File: src/rtl/pwr_rail_seq_n.sv
// Generic N-rail power sequencer: ordered power-up with per-rail on-delay and PG timeout,
// reverse-order power-down, runtime PG-loss, sequence-timeout and emergency fault latching.
module pwr_rail_seq_n #(
    parameter int unsigned NUM_RAILS     = 4,
    parameter int unsigned DLY_W         = 16,
    parameter int unsigned PG_TIMEOUT_MS = 10000,
    parameter int unsigned OFF_DLY_MS    = 10
) (
    input  logic                       iClk,
    input  logic                       iRst_n,
    input  logic                       iTick_1ms,
    input  logic                       iPwr_Req,
    input  logic                       iEmerg_Off,
    input  logic                       iClear_Flt,
    input  logic [NUM_RAILS-1:0]       iPWRGD,
    input  logic [NUM_RAILS*DLY_W-1:0] iOn_Dly,
    output logic [NUM_RAILS-1:0]       oRail_EN,
    output logic                       oAll_PWRGD,
    output logic                       oSeq_Busy,
    output logic [NUM_RAILS-1:0]       oSEQPWR_FLT_N,
    output logic [NUM_RAILS-1:0]       oRUNTIME_FLT_N,
    output logic                       oEMERG_FLT_N,
    output logic [3:0]                 oDBG_FSM_curr
);

    localparam int unsigned      IDX_W    = (NUM_RAILS > 1) ? $clog2(NUM_RAILS) : 1;
    localparam logic [DLY_W-1:0] PG_TO    = DLY_W'(PG_TIMEOUT_MS);
    localparam logic [DLY_W-1:0] OFF_TO   = DLY_W'(OFF_DLY_MS);
    localparam logic [IDX_W-1:0] LAST_IDX = IDX_W'(NUM_RAILS - 1);

    typedef enum logic [3:0] {
        IDLE    = 4'h9,
        ON_DLY  = 4'h7,
        ON_PG   = 4'h5,
        UP      = 4'h0,
        OFF_DLY = 4'h3,
        FAULT   = 4'hF
    } stateT;

    stateT                state;
    logic [IDX_W-1:0]     idx;
    logic [IDX_W-1:0]     hiIdx;
    logic [DLY_W-1:0]     cnt;
    logic [DLY_W-1:0]     onDlySel;
    logic [NUM_RAILS-1:0] pgMeta;
    logic [NUM_RAILS-1:0] pgSync;
    logic [NUM_RAILS-1:0] watchMask;
    logic [NUM_RAILS-1:0] rtFault;
    logic [NUM_RAILS-1:0] railEn;
    logic [NUM_RAILS-1:0] seqFltN;
    logic [NUM_RAILS-1:0] runtimeFltN;
    logic                 emergFltN;
    logic                 allPwrgd;

    always_ff @(posedge iClk or negedge iRst_n) begin
        if (!iRst_n) begin
            pgMeta <= '0;
            pgSync <= '0;
        end else begin
            pgMeta <= iPWRGD;
            pgSync <= pgMeta;
        end
    end

    always_comb begin
        onDlySel = '0;
        for (int unsigned i = 0; i < NUM_RAILS; i++)
            if (IDX_W'(i) == idx) onDlySel = iOn_Dly[i*DLY_W +: DLY_W];
    end

    // Rails below idx have already proven good; in UP every rail is watched.
    always_comb begin
        watchMask = '0;
        for (int unsigned i = 0; i < NUM_RAILS; i++)
            watchMask[i] = (state == UP) || (IDX_W'(i) < idx);
    end

    assign rtFault = watchMask & ~pgSync;

    always_comb begin
        hiIdx = '0;
        for (int unsigned i = 0; i < NUM_RAILS; i++)
            if (railEn[i]) hiIdx = IDX_W'(i);
    end

    always_ff @(posedge iClk or negedge iRst_n) begin
        if (!iRst_n) begin
            state       <= IDLE;
            idx         <= '0;
            cnt         <= '0;
            railEn      <= '0;
            seqFltN     <= '1;
            runtimeFltN <= '1;
            emergFltN   <= 1'b1;
            allPwrgd    <= 1'b0;
        end else begin
            allPwrgd <= 1'b0;
            if (iTick_1ms && cnt != '1) cnt <= cnt + 1'b1;

            if (iEmerg_Off && state != FAULT) begin
                railEn    <= '0;
                emergFltN <= 1'b0;
                state     <= FAULT;
                cnt       <= '0;
            end else begin
                case (state)
                    IDLE: begin
                        if (iPwr_Req) begin
                            idx   <= '0;
                            cnt   <= '0;
                            state <= ON_DLY;
                        end
                    end

                    ON_DLY, ON_PG, UP: begin
                        if (|rtFault) begin
                            runtimeFltN <= runtimeFltN & ~rtFault;
                            railEn      <= '0;
                            cnt         <= '0;
                            state       <= FAULT;
                        end else if (state == ON_PG && cnt >= PG_TO) begin
                            seqFltN[idx] <= 1'b0;
                            railEn       <= '0;
                            cnt          <= '0;
                            state        <= FAULT;
                        end else if (!iPwr_Req) begin
                            // Highest enabled rail drops on this edge; idx then names the next one.
                            cnt <= '0;
                            if (!(|railEn)) begin
                                state <= IDLE;
                            end else begin
                                railEn[hiIdx] <= 1'b0;
                                if (hiIdx == '0) begin
                                    state <= IDLE;
                                end else begin
                                    idx   <= hiIdx - 1'b1;
                                    state <= OFF_DLY;
                                end
                            end
                        end else if (state == ON_DLY) begin
                            if (cnt >= onDlySel) begin
                                railEn[idx] <= 1'b1;
                                cnt         <= '0;
                                state       <= ON_PG;
                            end
                        end else if (state == ON_PG) begin
                            if (pgSync[idx]) begin
                                cnt <= '0;
                                if (idx == LAST_IDX) begin
                                    state <= UP;
                                end else begin
                                    idx   <= idx + 1'b1;
                                    state <= ON_DLY;
                                end
                            end
                        end else begin
                            allPwrgd <= 1'b1;
                        end
                    end

                    OFF_DLY: begin
                        if (cnt >= OFF_TO) begin
                            railEn[idx] <= 1'b0;
                            cnt         <= '0;
                            if (idx == '0) state <= IDLE;
                            else           idx   <= idx - 1'b1;
                        end
                    end

                    FAULT: begin
                        railEn <= '0;
                        if (iClear_Flt && !iPwr_Req && !iEmerg_Off) begin
                            seqFltN     <= '1;
                            runtimeFltN <= '1;
                            emergFltN   <= 1'b1;
                            idx         <= '0;
                            cnt         <= '0;
                            state       <= IDLE;
                        end
                    end

                    default: begin
                        railEn <= '0;
                        idx    <= '0;
                        cnt    <= '0;
                        state  <= IDLE;
                    end
                endcase
            end
        end
    end

    assign oRail_EN       = railEn;
    assign oAll_PWRGD     = allPwrgd;
    assign oSeq_Busy      = (state == ON_DLY) || (state == ON_PG) || (state == OFF_DLY);
    assign oSEQPWR_FLT_N  = seqFltN;
    assign oRUNTIME_FLT_N = runtimeFltN;
    assign oEMERG_FLT_N   = emergFltN;
    assign oDBG_FSM_curr  = state;

endmodule

File: config.mk
export PLATFORM = ihp-sg13g2
export DESIGN_NAME = pwr_rail_seq_n
export DESIGN_NICKNAME = d
export VERILOG_FILES = /design/src/rtl/pwr_rail_seq_n.sv
export SDC_FILE = /design/constraint.sdc
export NUM_CORES = 1
export LEC_CHECK = 0
export BUFFER_PORTS_ARGS = -buffer_cell sg13g2_buf_2
export CORE_MARGIN = 35
export CORE_UTILIZATION = 51
export CTS_BUF_LIST = sg13g2_buf_8
export DETAILED_ROUTE_END_ITERATION = 6
export PLACE_DENSITY = 0.8
export SLEW_MARGIN = 20
export SYNTH_ARGS = -nofsm -noshare
export SYNTH_HDL_FRONTEND = slang
export SYNTH_SLANG_ARGS = --single-unit
export TNS_END_PERCENT = 1
File: constraint.sdc
create_clock -name iClk -period 1.7 [get_ports iClk]
set_input_delay 0.255 -clock iClk [delete_from_list [all_inputs] [get_ports iClk]]
set_output_delay 0.255 -clock iClk [all_outputs]
set_load 0.02 [all_outputs]
Yosys cells after proc, flatten, opt, wreduce, memory -nomap -nowiden

Index checks and enable logic that the tools add are counted.

Add/sub/neg operators: 4
Multiply operators: 0
Divide/modulo/power cells: 0
Order comparisons: 10
Equal/unequal tests: 36
Shift-type cells: 0
Multiplexer cells: 81
Bitwise logic cells: 11
Reductions and logical operators: 29

Operator list:

| kind                                                   | count |
|---|---|
| two-way mux 16 bit                                     | 16 |
| two-way mux 4 bit                                      | 26 |
| case mux 16 bit (4 select lines)                       | 1 |
| two-way mux 2 bit                                      | 15 |
| inequality test 3 bit (second input constant)          | 10 |
| inequality test 7 bit (second input constant)          | 3 |
| AND 4 bit                                              | 5 |
| inequality test 2 bit (second input constant)          | 9 |
| inequality test 6 bit (second input constant)          | 3 |
| adder 16 x 1 -> 16 bit (second input constant)         | 1 |
| >= comparator 16 x 14 -> 1 bit (second input constant) | 1 |
| >= comparator 16 bit                                   | 1 |
| >= comparator 16 x 4 -> 1 bit (second input constant)  | 1 |
| inequality test 16 bit (second input constant)         | 1 |
| inverter 4 bit                                         | 4 |
| case mux 4 bit (2 select lines)                        | 2 |
| case mux 4 bit (4 select lines)                        | 1 |
| two-way mux 1 bit                                      | 14 |
| AND reduction 13 bit                                   | 1 |
| case mux 4 bit (3 select lines)                        | 1 |
| AND reduction 5 bit                                    | 2 |
| equality test 4 x 3 -> 1 bit (second input constant)   | 2 |
| equality test 4 bit (second input constant)            | 2 |
| case mux 2 bit (4 select lines)                        | 1 |
| other kinds (27)                                       | 48 |

Bits in registers: 44
Latch bits: 0
Bits in writable memories: 0
ROM bits: 0
Input bits: 74
Output and inout bits: 19
Word-level logic and storage cells: 181
Memories kept: 0

Depth between registers and ports, before layout

Gate-level depths: netlist of run 1.

Depth in word-level cells: 15
Gate-level depth with buffers: 12
Mapped depth without buffers: 8

Least setup slack after synthesis of run 1

No wires, ideal clock.

Kind: register to register
From: register idx[0]
To: register state[1] (netlist: oDBG_FSM_curr[1])
Setup time: 123 ps
Data arrival time: 1566 ps
Required time: 1577 ps
Slack: 12 ps
Stages on the path, launching flop included: 10
Path buffers: 2
Period minus slack after synthesis: 1688 ps
Cell sequence: dfrbpq_1 buf_16 buf_16 mux4_1 a221oi_1 nand4_1 o21ai_1 nor3_1 a221oi_1 mux2_1

Longest elaborated chain between the ends: 10
Elaborated cells on any way between the ends: 34
Classes of those cells: order compare: 4; eq/ne: 8; mux: 15; bitwise: 1; reduce/logical: 6

RTL lines:

| item                                                                          | line | source |
|---|---|---|
| start, declared                                                               | 41   | `logic [IDX_W-1:0] idx;` |
| start signal, assigned                                                        | 136  | `idx <= hiIdx - 1'b1;` |
| start signal, assigned                                                        | 152  | `idx <= idx + 1'b1;` |
| start signal, assigned                                                        | 166  | `else idx <= idx - 1'b1;` |
| parallel branches: the longest is 10 deep, another holds >= comparator 16 bit | n/a  |  |
| end signal, assigned                                                          | 103  | `state <= FAULT;` |
| end signal, assigned                                                          | 120  | `state <= FAULT;` |
| end signal, assigned                                                          | 125  | `state <= FAULT;` |
| end, declared                                                                 | 40   | `stateT state;` |

Several ways; the timed one is not identified. The select of a mux whose other input is x is not followed.
A chain may end at the register's enable or synchronous reset.

Worst setup path after layout of run 1

Same ends and word-level chain as after synthesis.

==> flow_summary.json, run 1 <==
{
  "timing.max_cap.violations": 0,
  "synthXorXnorAreaFrac_pct": 2.23,
  "rsz0062_at_grt": "true",
  "timing.slew.headroom_pct": 88.1,
  "compound_cell_area_share_of_the_yosys_netlist_pct": 13.5,
  "grt_pass1_wl_um": 23800,
  "cp-start-kind": "flop",
  "yosys.cell_types.count": 33,
  "tritoncts": "built",
  "syn-num-nets": 457,
  "placeableCoreArea_um2": 10900,
  "synthTopCellsByCount": "sg13g2_dfrbpq_1, sg13g2_nor2_1, sg13g2_inv_1, sg13g2_a21oi_1, sg13g2_o21ai_1",
  "setup_crit_path_kind": "flop to flop",
  "leakage_nw": 266,
  "n_tap_cell": 0,
  "route.antenna.remaining_nets": 0,
  "clk-insertion-delay-late_ps": 180,
  "drv_slew": 0,
  "synth_seq_cells": 44,
  "hold-path-endpoint": "pgMeta[1]",
  "synth_sequential_area_ratio_pct": 36.8,
  "dr.first_iter.drc_count": 207,
  "max_clock_freq_mhz": 556,
  "synth_area_leaders": "sg13g2_dfrbpq_1, sg13g2_mux4_1, sg13g2_a21oi_1",
  "instances_no_fill": 533,
  "violated_checks": "setup timing",
  "gp_congestion": 0.601,
  "setup_violations": 23,
  "final_core_util_pct": 67.7,
  "cts.sink_count": 44,
  "ys.flop_type": "sg13g2_dfrbpq_1",
  "rows": 27,
  "diode_count": 0,
  "timing.critical_path.to_type": "flop",
  "fin_crit_sh_pct": 106,
  "power.density_nw_per_um2": 569,
  "hold_path_depth": 1,
  "drive_gt1_share_pct": 27.8,
  "timing.final.ws_setup_ps": -97.3,
  "r2r_start": "idx[0]",
  "grt_pass1_vias": 3448,
  "drt-pass1-iter-count": 4,
  "cts.reportedPaths.clkPinSlew_ps": 30,
  "viasPerCell": 6.36,
  "yosysWarnings": 1,
  "sequentialPowerShare_pct": 40.5,
  "cts-root-to-sink-buffers": 2,
  "dp_hpwl_um": 13000,
  "drv_fanout": 0,
  "ir_worst_vdd_mv": 9.49,
  "r2r_cells": 10,
  "synth_top_area_share_pct": 36.8,
  "area_delta_synth_final_pct": 26.3,
  "cts-htree-levels": 3,
  "comb_power_share_pct": 43.6,
  "global_route.overflow_total": 0,
  "hp-start": "iPWRGD[1]",
  "hold_buffers": 0,
  "tightestPinTransition_ps": 299,
  "start_util_pct": 53.6,
  "synth_comb_area_leader": "simple AND/OR/NAND/NOR gates",
  "timing.reg2reg.setup_slack_ps": -100,
  "number_of_endpoints_with_negative_hold_slack_in_the_final_report": 0,
  "critical_path_peak_fanout": 7,
  "die-width_um": 177,
  "numCtsBuffers": 9,
  "globalRouteTotalUtil_pct": 6.74,
  "period_needed_ps": 1800,
  "worst_setup_path_startpoint": "idx[0]",
  "floorplan.io_pins": 93,
  "synthMostInstantiatedCell": "sg13g2_dfrbpq_1",
  "grt_start_max_net_pins": 9,
  "timing.hold.ws_ps": 165,
  "internal_dissipation_w": 0.00292,
  "clk_root_buffer_cell": "sg13g2_buf_8",
  "synth_area_leader_cell": "sg13g2_dfrbpq_1",
  "crit-reg2reg-capture": "oDBG_FSM_curr[1]",
  "power_switching_w": 0.00129,
  "initial_antenna_violation_count": 0,
  "switching_share_pct": 30.7,
  "remaining_drc_errors": 0,
  "detailroute.via_count": 3389,
  "routedWlPerCell_um": 29.9,
  "placed_cells": 514,
  "die_h_um": 177,
  "port-buffer-count": 92,
  "clock-skew-final_ps": 3.38,
  "total_of_fill_cells_in_the_finished_design": 554,
  "post_synthesis_average_cell_area_um2": 15.3,
  "run_status": "finished, violations left",
  "worstPathRequired_ps": 1760,
  "fin_setup_tns_ps": -1180,
  "syn-instance-count": 383,
  "wirelength_um": 15900,
  "min-delay-path-class": "primary input to flop",
  "place_ws_ps": -133,
  "post_synthesis_cell_area_um2": 5860,
  "muxShareOfSynthArea_pct": 12.0,
  "fin_nets": 605,
  "synth-simple-area-share_pct": 26.3,
  "die-area_um2": 31400,
  "cp_data_arrival_time_ps": 1850,
  "power.share.clock_pct": 15.8
}
worst max-delay path by stage:
stage,endpoint,cells after the start
3_5_place_dp,oRail_EN[0],10
5_1_grt,cnt[10],12
3_3_place_gp,oRail_EN[3],10
6_report,oDBG_FSM_curr[1],10
2_1_floorplan,oDBG_FSM_curr[1],9
4_1_cts,oDBG_FSM_curr[1],11
cell type report:
cell class                      instances  area [um2]  area share, %
Clock buffer                            9         212           2.87
Clock inverter                          4        21.8          0.294
Inverter                               37         201           2.72
Multi-Input combinational cell        276        3290           44.5
Sequential cell                        44        2160           29.2
Timing Repair Buffer                  163        1510           20.5
placed cells by master (no fill, tap or decap), types with 4 or more instances in the layout:
cell,instances
sg13g2_nor2_2,4
sg13g2_and2_1,13
sg13g2_buf_8,17
sg13g2_and3_1,4
sg13g2_nand3b_1,4
sg13g2_nand3_1,14
sg13g2_a221oi_1,6
sg13g2_nand2_1,16
sg13g2_dfrbpq_1,42
sg13g2_xnor2_1,9
sg13g2_nor2_1,37
sg13g2_nand4_1,7
sg13g2_nor2b_1,9
sg13g2_nor4_1,11
sg13g2_nor3_1,16
sg13g2_a21oi_2,4
sg13g2_inv_1,41
sg13g2_o21ai_1,26
sg13g2_nand2b_1,7
sg13g2_buf_2,102
sg13g2_a21o_1,8
sg13g2_nor3_2,10
sg13g2_mux4_1,16
sg13g2_a21oi_1,28
sg13g2_a22oi_1,7
sg13g2_buf_1,51
layer usage:
| metal | global-route usage (%) | wire length [um] | up-vias |
|---|---|---|---|
| Metal5 | 0 | 0 | - |
| Metal4 | 0.464 | 714 | 0 |
| Metal3 | 12.0 | 8000 | 139 |
| Metal2 | 14.8 | 7210 | 1534 |
| Metal1 | - | - | 1716 |
sequential cells by signal (all words and copies together), names as in the netlist:
signal,count
cnt,16
idx,2
oAll_PWRGD,1
oDBG_FSM_curr,4
oEMERG_FLT_N,1
oRUNTIME_FLT_N,4
oRail_EN,4
oSEQPWR_FLT_N,4
pgMeta,4
pgSync,4
what timing repair did:
item                                    CTS  global route
setup buffers                             7             0
endpoints found under the setup margin   24            27
endpoints found under the hold margin     0             0
gates resized for setup                  27             9
pin swaps                                19             8
cell families (layout without fill, tap and decap cells):
family          after synthesis  count (layout)
mux                          21              21
compound gates               79              79
xor+xnor                      9               9
buf+inv                      63             213
flops                        44              44
simple gates                167             167
power groups by stage:
stage               registers, W  logic (W)  clock network [W]
finish                   0.00171    0.00184           0.000666
detailed placement       0.00171    0.00160                  0
floorplan                0.00168    0.00116                  0
CTS                      0.00170    0.00179           0.000672
global placement         0.00170    0.00156                  0
global route             0.00172    0.00196           0.000716
stage by stage:
step,area (um2),total power [W]
after global placement,6890,0.00326
after global routing,7400,0.00440
after CTS,7350,0.00417
after detailed placement,6890,0.00331
final,7400,0.00421
after floorplan,5860,0.00284
critical path, cell delays in order, from the launching register on:
cell	delay, ps
sg13g2_dfrbpq_2	220
sg13g2_buf_8	110
sg13g2_mux4_1	250
sg13g2_a221oi_1	170
sg13g2_nand4_1	180
sg13g2_buf_2	140
sg13g2_o21ai_1	130
sg13g2_nor3_1	80
sg13g2_a221oi_1	90
sg13g2_buf_2	130
sg13g2_mux2_1	160
Power figures use the tool's default switching activity.
==> run 2, diff against run 1 <==
--- a/config.mk
+++ b/config.mk
@@ -7,10 +7,10 @@
 export LEC_CHECK = 0
 export BUFFER_PORTS_ARGS = -buffer_cell sg13g2_buf_2
 export CORE_MARGIN = 35
-export CORE_UTILIZATION = 51
+export CORE_UTILIZATION = 56
 export CTS_BUF_LIST = sg13g2_buf_8
 export DETAILED_ROUTE_END_ITERATION = 6
-export PLACE_DENSITY = 0.8
+export PLACE_DENSITY = 0.84
 export SLEW_MARGIN = 20
 export SYNTH_ARGS = -nofsm -noshare
 export SYNTH_HDL_FRONTEND = slang
==> constraint.sdc (replaced) <==
create_clock -name iClk -period 1.8 [get_ports iClk]
set_input_delay 0.27 -clock iClk [delete_from_list [all_inputs] [get_ports iClk]]
set_output_delay 0.27 -clock iClk [all_outputs]
set_load 0.02 [all_outputs]
==> run 2 against run 1 <==
The run still ends with setup timing unresolved. Non-clock buffer count down 20. Register-to-register slack better by 50 ps. Sequential cell count unchanged. Global-route usage decreased by 0.19 points. Core utilization rose by 3.3 points. Design area decreased by 3.5%. Largest cell class unchanged.
==> flow_summary.json, run 2 (same netlist as run 1, synthesis figures left out) <==
{
  "worstPathBufferInverterCount": 3,
  "dr.first_iter.drc_count": 228,
  "timing.slew.headroom_pct": 88.1,
  "grt_start_max_net_pins": 9,
  "placed_cells": 495,
  "leakage_nw": 221,
  "gp_congestion": 0.612,
  "power.density_nw_per_um2": 525,
  "die-width_um": 172,
  "route.antenna.remaining_nets": 0,
  "cpPeakStageDelay_ps": 250,
  "critical_path_peak_fanout": 8,
  "clk_root_buffer_cell": "sg13g2_buf_8",
  "timing.critical_path.to_type": "flop",
  "floorplan.io_pins": 93,
  "drt-pass1-iter-count": 4,
  "period_needed_ps": 1850,
  "crit_family": "simple AND/OR/NAND/NOR gates",
  "drv_fanout": 0,
  "dp_hpwl_um": 12400,
  "ir_worst_vdd_mv": 5.61,
  "grt.busiest_layer": "Metal2",
  "wl_metal3_um": 7260,
  "largest-register": "cnt",
  "cp_slowest_cell": "sg13g2_mux4_1",
  "number_of_endpoints_with_negative_hold_slack_in_the_final_report": 0,
  "metal4WireLength_um": 473,
  "critical_path.cell_chain": "buf_16 > mux4_1 > nor2_2 > or4_1 > a221oi_1 > buf_1 > nor3_2 > o21ai_1 > a21oi_2 > buf_4 > nor4_1",
  "min-delay-path-class": "primary input to flop",
  "switching_share_pct": 30.2,
  "setup_crit_path_kind": "flop to flop",
  "grt_pass1_wl_um": 21700,
  "globalRouteTotalUtil_pct": 6.55,
  "diode_count": 0,
  "metal2_usage_pct": 15.5,
  "internal_dissipation_w": 0.00262,
  "run_status": "finished, violations left",
  "timing.final.ws_setup_ps": -51.0,
  "start_util_pct": 58.3,
  "global_route.overflow_total": 0,
  "wirelength_um": 14900,
  "area_delta_synth_final_pct": 21.9,
  "die-area_um2": 29700,
  "viasPerCell": 6.28,
  "cts.sink_count": 44,
  "layout_commonest_cell": "sg13g2_buf_2",
  "grt_pass1_vias": 3179,
  "most-common-layout-cells": "sg13g2_buf_2, sg13g2_dfrbpq_1, sg13g2_inv_1",
  "timing.max_cap.violations": 0,
  "drv_slew": 0,
  "tightestPinTransition_ps": 298,
  "placeableCoreArea_um2": 10000,
  "metal4_global_route_usage_pct": 0,
  "initial_antenna_violation_count": 0,
  "instances_no_fill": 513,
  "power.share.clock_pct": 16.6,
  "drive_gt1_share_pct": 25.0,
  "violated_checks": "setup timing",
  "power_switching_w": 0.00113,
  "detailroute.via_count": 3224,
  "fin_crit_sh_pct": 103,
  "fin_nets": 585,
  "clk-insertion-delay-late_ps": 170,
  "clock-skew-final_ps": 5.20,
  "post_dp_cell_area_um2": 6740,
  "sequentialPowerShare_pct": 42.8,
  "setup_violations": 6,
  "rsz0062_at_grt": "true",
  "n_tap_cell": 0,
  "tritoncts": "built",
  "worstPathRequired_ps": 1830,
  "cp_data_arrival_time_ps": 1880,
  "rows": 26,
  "routedWlPerCell_um": 29.0,
  "max_clock_freq_mhz": 540,
  "cts-root-to-sink-buffers": 2,
  "comb_power_share_pct": 40.6,
  "cts.reportedPaths.clkPinSlew_ps": 30,
  "wl_metal2_um": 7140,
  "cts-htree-levels": 3,
  "remaining_drc_errors": 0,
  "cp-start-kind": "flop",
  "finish.instance_area_um2": 7140,
  "largest_register_ff_count": 16,
  "port-buffer-count": 92,
  "numCtsBuffers": 9,
  "die_h_um": 172,
  "groute.layer.metal3.usage_pct": 11.1,
  "total_of_fill_cells_in_the_finished_design": 502
}
[run 2: power by group through the flow]
stage	Combinational (W)	Clock [W]	Sequential, W
after global routing	0.00164	0.000665	0.00161
after floorplan	0.00110	0	0.00158
after CTS	0.00149	0.000634	0.00160
after global placement	0.00141	0	0.00161
final	0.00152	0.000622	0.00160
after detailed placement	0.00144	0	0.00161
[run 2: what timing repair did]
action	in CTS	in global routing
setup endpoints to repair	24	24
pin swaps	7	5
endpoints found under the hold margin	0	0
setup buffers	5	0
resized for setup	7	10
hold buffers	0	0
[run 2: worst register-to-register path: stages, from the launching register on]
cell	delay, ps
sg13g2_dfrbpq_2	210
sg13g2_buf_16	90
sg13g2_mux4_1	250
sg13g2_nor2_2	50
sg13g2_or4_1	200
sg13g2_a221oi_1	200
sg13g2_buf_1	130
sg13g2_nor3_2	50
sg13g2_o21ai_1	160
sg13g2_a21oi_2	100
sg13g2_buf_4	120
sg13g2_nor4_1	160
[run 2: worst paths after layout]
kind | from | end | slack [ps] | cells past startpoint
max | idx[0] | cnt[13] | -50 | 11
min | iPWRGD[0] | pgMeta[0] | 180 | 1
max reg2reg | idx[0] | cnt[13] | -50 | 11
min reg2reg | pgMeta[3] | pgSync[3] | 190 | 0
max in group asynchronous | iRst_n | cnt[9] | 980 | 3
min in group asynchronous | iRst_n | oRUNTIME_FLT_N[2] | 310 | 1
[run 2: cell type report]
type,instances,area [um2],area share (%)
Clock buffer,9,212,2.97
Clock inverter,4,21.8,0.305
Inverter,37,201,2.82
Multi-Input combinational cell,276,3230,45.2
Sequential cell,44,2160,30.2
Timing Repair Buffer,143,1320,18.4
[run 2: stage by stage]
stage                     utilization (%)  power, W  hold slack (ps)  setup TNS, ps  worst slack [ps]
after floorplan                         -   0.00268              184              0               112
after global placement               67.0   0.00302              185           -290             -60.6
after global routing                 71.1   0.00392              163          -1930              -149
final                                71.1   0.00375              183           -216             -51.0
after CTS                            70.5   0.00373              172          -1.35             -1.35
after detailed placement             67.0   0.00305              184          -1610              -107
[run 2: per-layer routing]
metal   share of wire, %  up-vias
Metal5                 0        -
Metal2                48     1474
Metal4               3.2        0
Metal3                49       77
Metal1                 -     1673
==> run 3, diff against run 2 <==
--- a/config.mk
+++ b/config.mk
@@ -5,12 +5,13 @@
 export SDC_FILE = /design/constraint.sdc
 export NUM_CORES = 1
 export LEC_CHECK = 0
+export ABC_AREA = 1
 export BUFFER_PORTS_ARGS = -buffer_cell sg13g2_buf_2
 export CORE_MARGIN = 35
 export CORE_UTILIZATION = 56
 export CTS_BUF_LIST = sg13g2_buf_8
 export DETAILED_ROUTE_END_ITERATION = 6
-export PLACE_DENSITY = 0.84
+export PLACE_DENSITY = 0.83
 export SLEW_MARGIN = 20
 export SYNTH_ARGS = -nofsm -noshare
 export SYNTH_HDL_FRONTEND = slang
==> run 3 against run 2 <==
The run now ends clean. Final cell count up 18%. Largest cell class unchanged. Count of clock-buffer cells in the layout unchanged. Via count up 11%. Non-clock buffer count unchanged. Synthesized area up 3.8%. Die area up 2.2%. Highest routed layer unchanged.
==> flow_summary.json, run 3 <==
{
  "die-width_um": 174,
  "synth_area_leaders": "sg13g2_dfrbpq_1, sg13g2_nand2_1, sg13g2_nor2_1",
  "critical_path.cell_chain": "buf_8 > inv_16 > nand2_2 > buf_4 > inv_8 > a22oi_1 > and2_2 > nor2_1 > nor2b_2 > nand3_1 > nor3_2 > nand2_2 > nand2_2 > nand2_2 > nand2_2 > nand2_2 > nand2_2 > nand2_2 > nand2_2 > buf_8 > nor2_2",
  "yosys.cell_types.count": 33,
  "crit_family": "simple AND/OR/NAND/NOR gates",
  "compound_cell_area_share_of_the_yosys_netlist_pct": 13.8,
  "hold_buffers": 0,
  "synth_comb_area_leader": "simple AND/OR/NAND/NOR gates",
  "grt_pass1_wl_um": 23700,
  "leakage_nw": 224,
  "ir_worst_vdd_mv": 11.7,
  "grt_pass1_vias": 3425,
  "cp_data_arrival_time_ps": 1840,
  "most-common-layout-cells": "sg13g2_buf_2, sg13g2_inv_1, sg13g2_nand2_1",
  "cts.reportedPaths.clkPinSlew_ps": 30,
  "fin_crit_sh_pct": 99.2,
  "final_core_util_pct": 72.0,
  "largest_register_ff_count": 16,
  "setup_crit_path_kind": "flop to flop",
  "power.density_nw_per_um2": 597,
  "clock-skew-final_ps": 3.38,
  "worstPathRequired_ps": 1860,
  "ys.flop_type": "sg13g2_dfrbpq_1",
  "synth_top_area_share_pct": 35.5,
  "gp_congestion": 0.535,
  "remaining_drc_errors": 0,
  "viasPerCell": 5.92,
  "syn-instance-count": 464,
  "timing.slew.headroom_pct": 87.3,
  "yosysWarnings": 1,
  "initial_antenna_violation_count": 0,
  "clk_root_buffer_cell": "sg13g2_buf_8",
  "diode_count": 0,
  "hp-start": "iPWRGD[3]",
  "max_clock_freq_mhz": 560,
  "largest-register": "cnt",
  "synth_seq_cells": 44,
  "worstPathBufferInverterCount": 5,
  "drive_gt1_share_pct": 32.2,
  "grt_start_max_net_pins": 9,
  "tightestPinTransition_ps": 319,
  "die-area_um2": 30300,
  "synth_area_leader_cell": "sg13g2_dfrbpq_1",
  "placeableCoreArea_um2": 10200,
  "drt-pass1-iter-count": 4,
  "floorplan.io_pins": 93,
  "area_delta_synth_final_pct": 21.2,
  "drv_slew": 0,
  "wirelength_um": 16100,
  "post_synthesis_cell_area_um2": 6080,
  "numCtsBuffers": 9,
  "finish.instance_area_um2": 7370,
  "detailroute.via_count": 3579,
  "number_of_endpoints_with_negative_hold_slack_in_the_final_report": 0,
  "cp_common_cell": "sg13g2_nand2_2",
  "synth-simple-area-share_pct": 35.7,
  "hold_path_depth": 1,
  "fin_nets": 677,
  "post_synthesis_average_cell_area_um2": 13.1,
  "syn-num-nets": 538,
  "routedWlPerCell_um": 26.7,
  "timing.critical_path.to_type": "flop",
  "globalRouteTotalUtil_pct": 6.89,
  "muxShareOfSynthArea_pct": 0,
  "port-buffer-count": 92,
  "global_route.overflow_total": 0,
  "die_h_um": 174,
  "route.antenna.remaining_nets": 0,
  "synth_sequential_area_ratio_pct": 35.5,
  "setup_violations": 0,
  "layout_commonest_cell": "sg13g2_buf_2",
  "cts-htree-levels": 3,
  "rows": 26,
  "synthTopCellsByCount": "sg13g2_inv_1, sg13g2_nand2_1, sg13g2_nor2_1, sg13g2_dfrbpq_1, sg13g2_a21oi_1",
  "r2r_start": "idx[0]",
  "synthMostInstantiatedCell": "sg13g2_inv_1",
  "timing.reg2reg.setup_slack_ps": 10,
  "min-delay-path-class": "primary input to flop",
  "critical_path_peak_fanout": 8,
  "period_needed_ps": 1790,
  "post_dp_cell_area_um2": 6970,
  "hold-path-endpoint": "pgMeta[3]",
  "r2r_cells": 21,
  "tritoncts": "built",
  "cp-start-kind": "flop",
  "synthXorXnorAreaFrac_pct": 2.15,
  "clk-insertion-delay-late_ps": 170,
  "run_status": "finished clean",
  "cts-root-to-sink-buffers": 2,
  "rsz0062_at_grt": "true",
  "cts.sink_count": 44,
  "start_util_pct": 59.4,
  "cp_slowest_cell": "sg13g2_dfrbpq_2",
  "cpPeakStageDelay_ps": 210,
  "dp_hpwl_um": 13500,
  "timing.max_cap.violations": 0,
  "dr.first_iter.drc_count": 237,
  "crit-reg2reg-capture": "cnt[10]",
  "drv_fanout": 0,
  "n_tap_cell": 0
}
run 3: routing by layer:
layer	up-vias	wire, um	global-route usage [%]
Metal5	-	0	0
Metal2	1582	9070	18.6
Metal1	1832	-	-
Metal3	165	6080	9.83
Metal4	0	991	0.0428
run 3: what timing repair did:
item | 4_1_cts | 5_1_grt
setup buffers | 3 | 10
pin swaps | 1 | 10
gates resized for setup | 6 | 8
endpoints found under the setup margin | 11 | 24
run 3: cell families after synthesis:
logic type                count (synthesis)
AOI/OAI and AO/OA                        84
xor gates and xnor gates                  9
buffers and inverters                    86
DFF                                      44
and+or+nand+nor                         241
run 3: worst max-delay path by stage:
| stage | cells past startpoint | startpoint | slack (ps) | endpoint |
|---|---|---|---|---|
| 6_report | 21 | idx[0] | 10 | cnt[10] |
| 5_1_grt | 21 | idx[0] | -110 | cnt[6] |
| 4_1_cts | 26 | idx[0] | 10 | cnt[5] |
| 3_5_place_dp | 14 | idx[1] | -40 | cnt[10] |
| 3_3_place_gp | 13 | idx[1] | 20 | oDBG_FSM_curr[2] |
| 2_1_floorplan | 21 | idx[0] | 210 | cnt[10] |
run 3: through the flow:
step           worst slack [ps]  power (W)  TNS (ps)  instances  hold WS, ps
6_report                   13.6    0.00440         0        605          184
3_3_place_gp               16.6    0.00356         0        579          185
2_1_floorplan               211    0.00310         0        464          184
4_1_cts                    13.4    0.00430         0        595          171
5_1_grt                    -110    0.00466     -1610        605          161
3_5_place_dp              -42.5    0.00362      -341        579          184
run 3: where the power goes:
| part | total, W | internal (W) | switching [W] |
|---|---|---|---|
| Combinational | 0.00215 | 0.000886 | 0.00127 |
| Clock | 0.000625 | 0.000374 | 0.000251 |
| Sequential | 0.00163 | 0.00155 | 0.0000725 |
| Total | 0.00440 | 0.00281 | 0.00159 |
run 3: layout make-up:
class / instances / area [um2]
clock buffers: 9 / 212
clock inverters: 4 / 21.8
fillers: 500 / 2870
inverters: 71 / 454
multi-input cells: 334 / 3160
flip-flops and latches: 44 / 2160
repair buffers: 143 / 1370
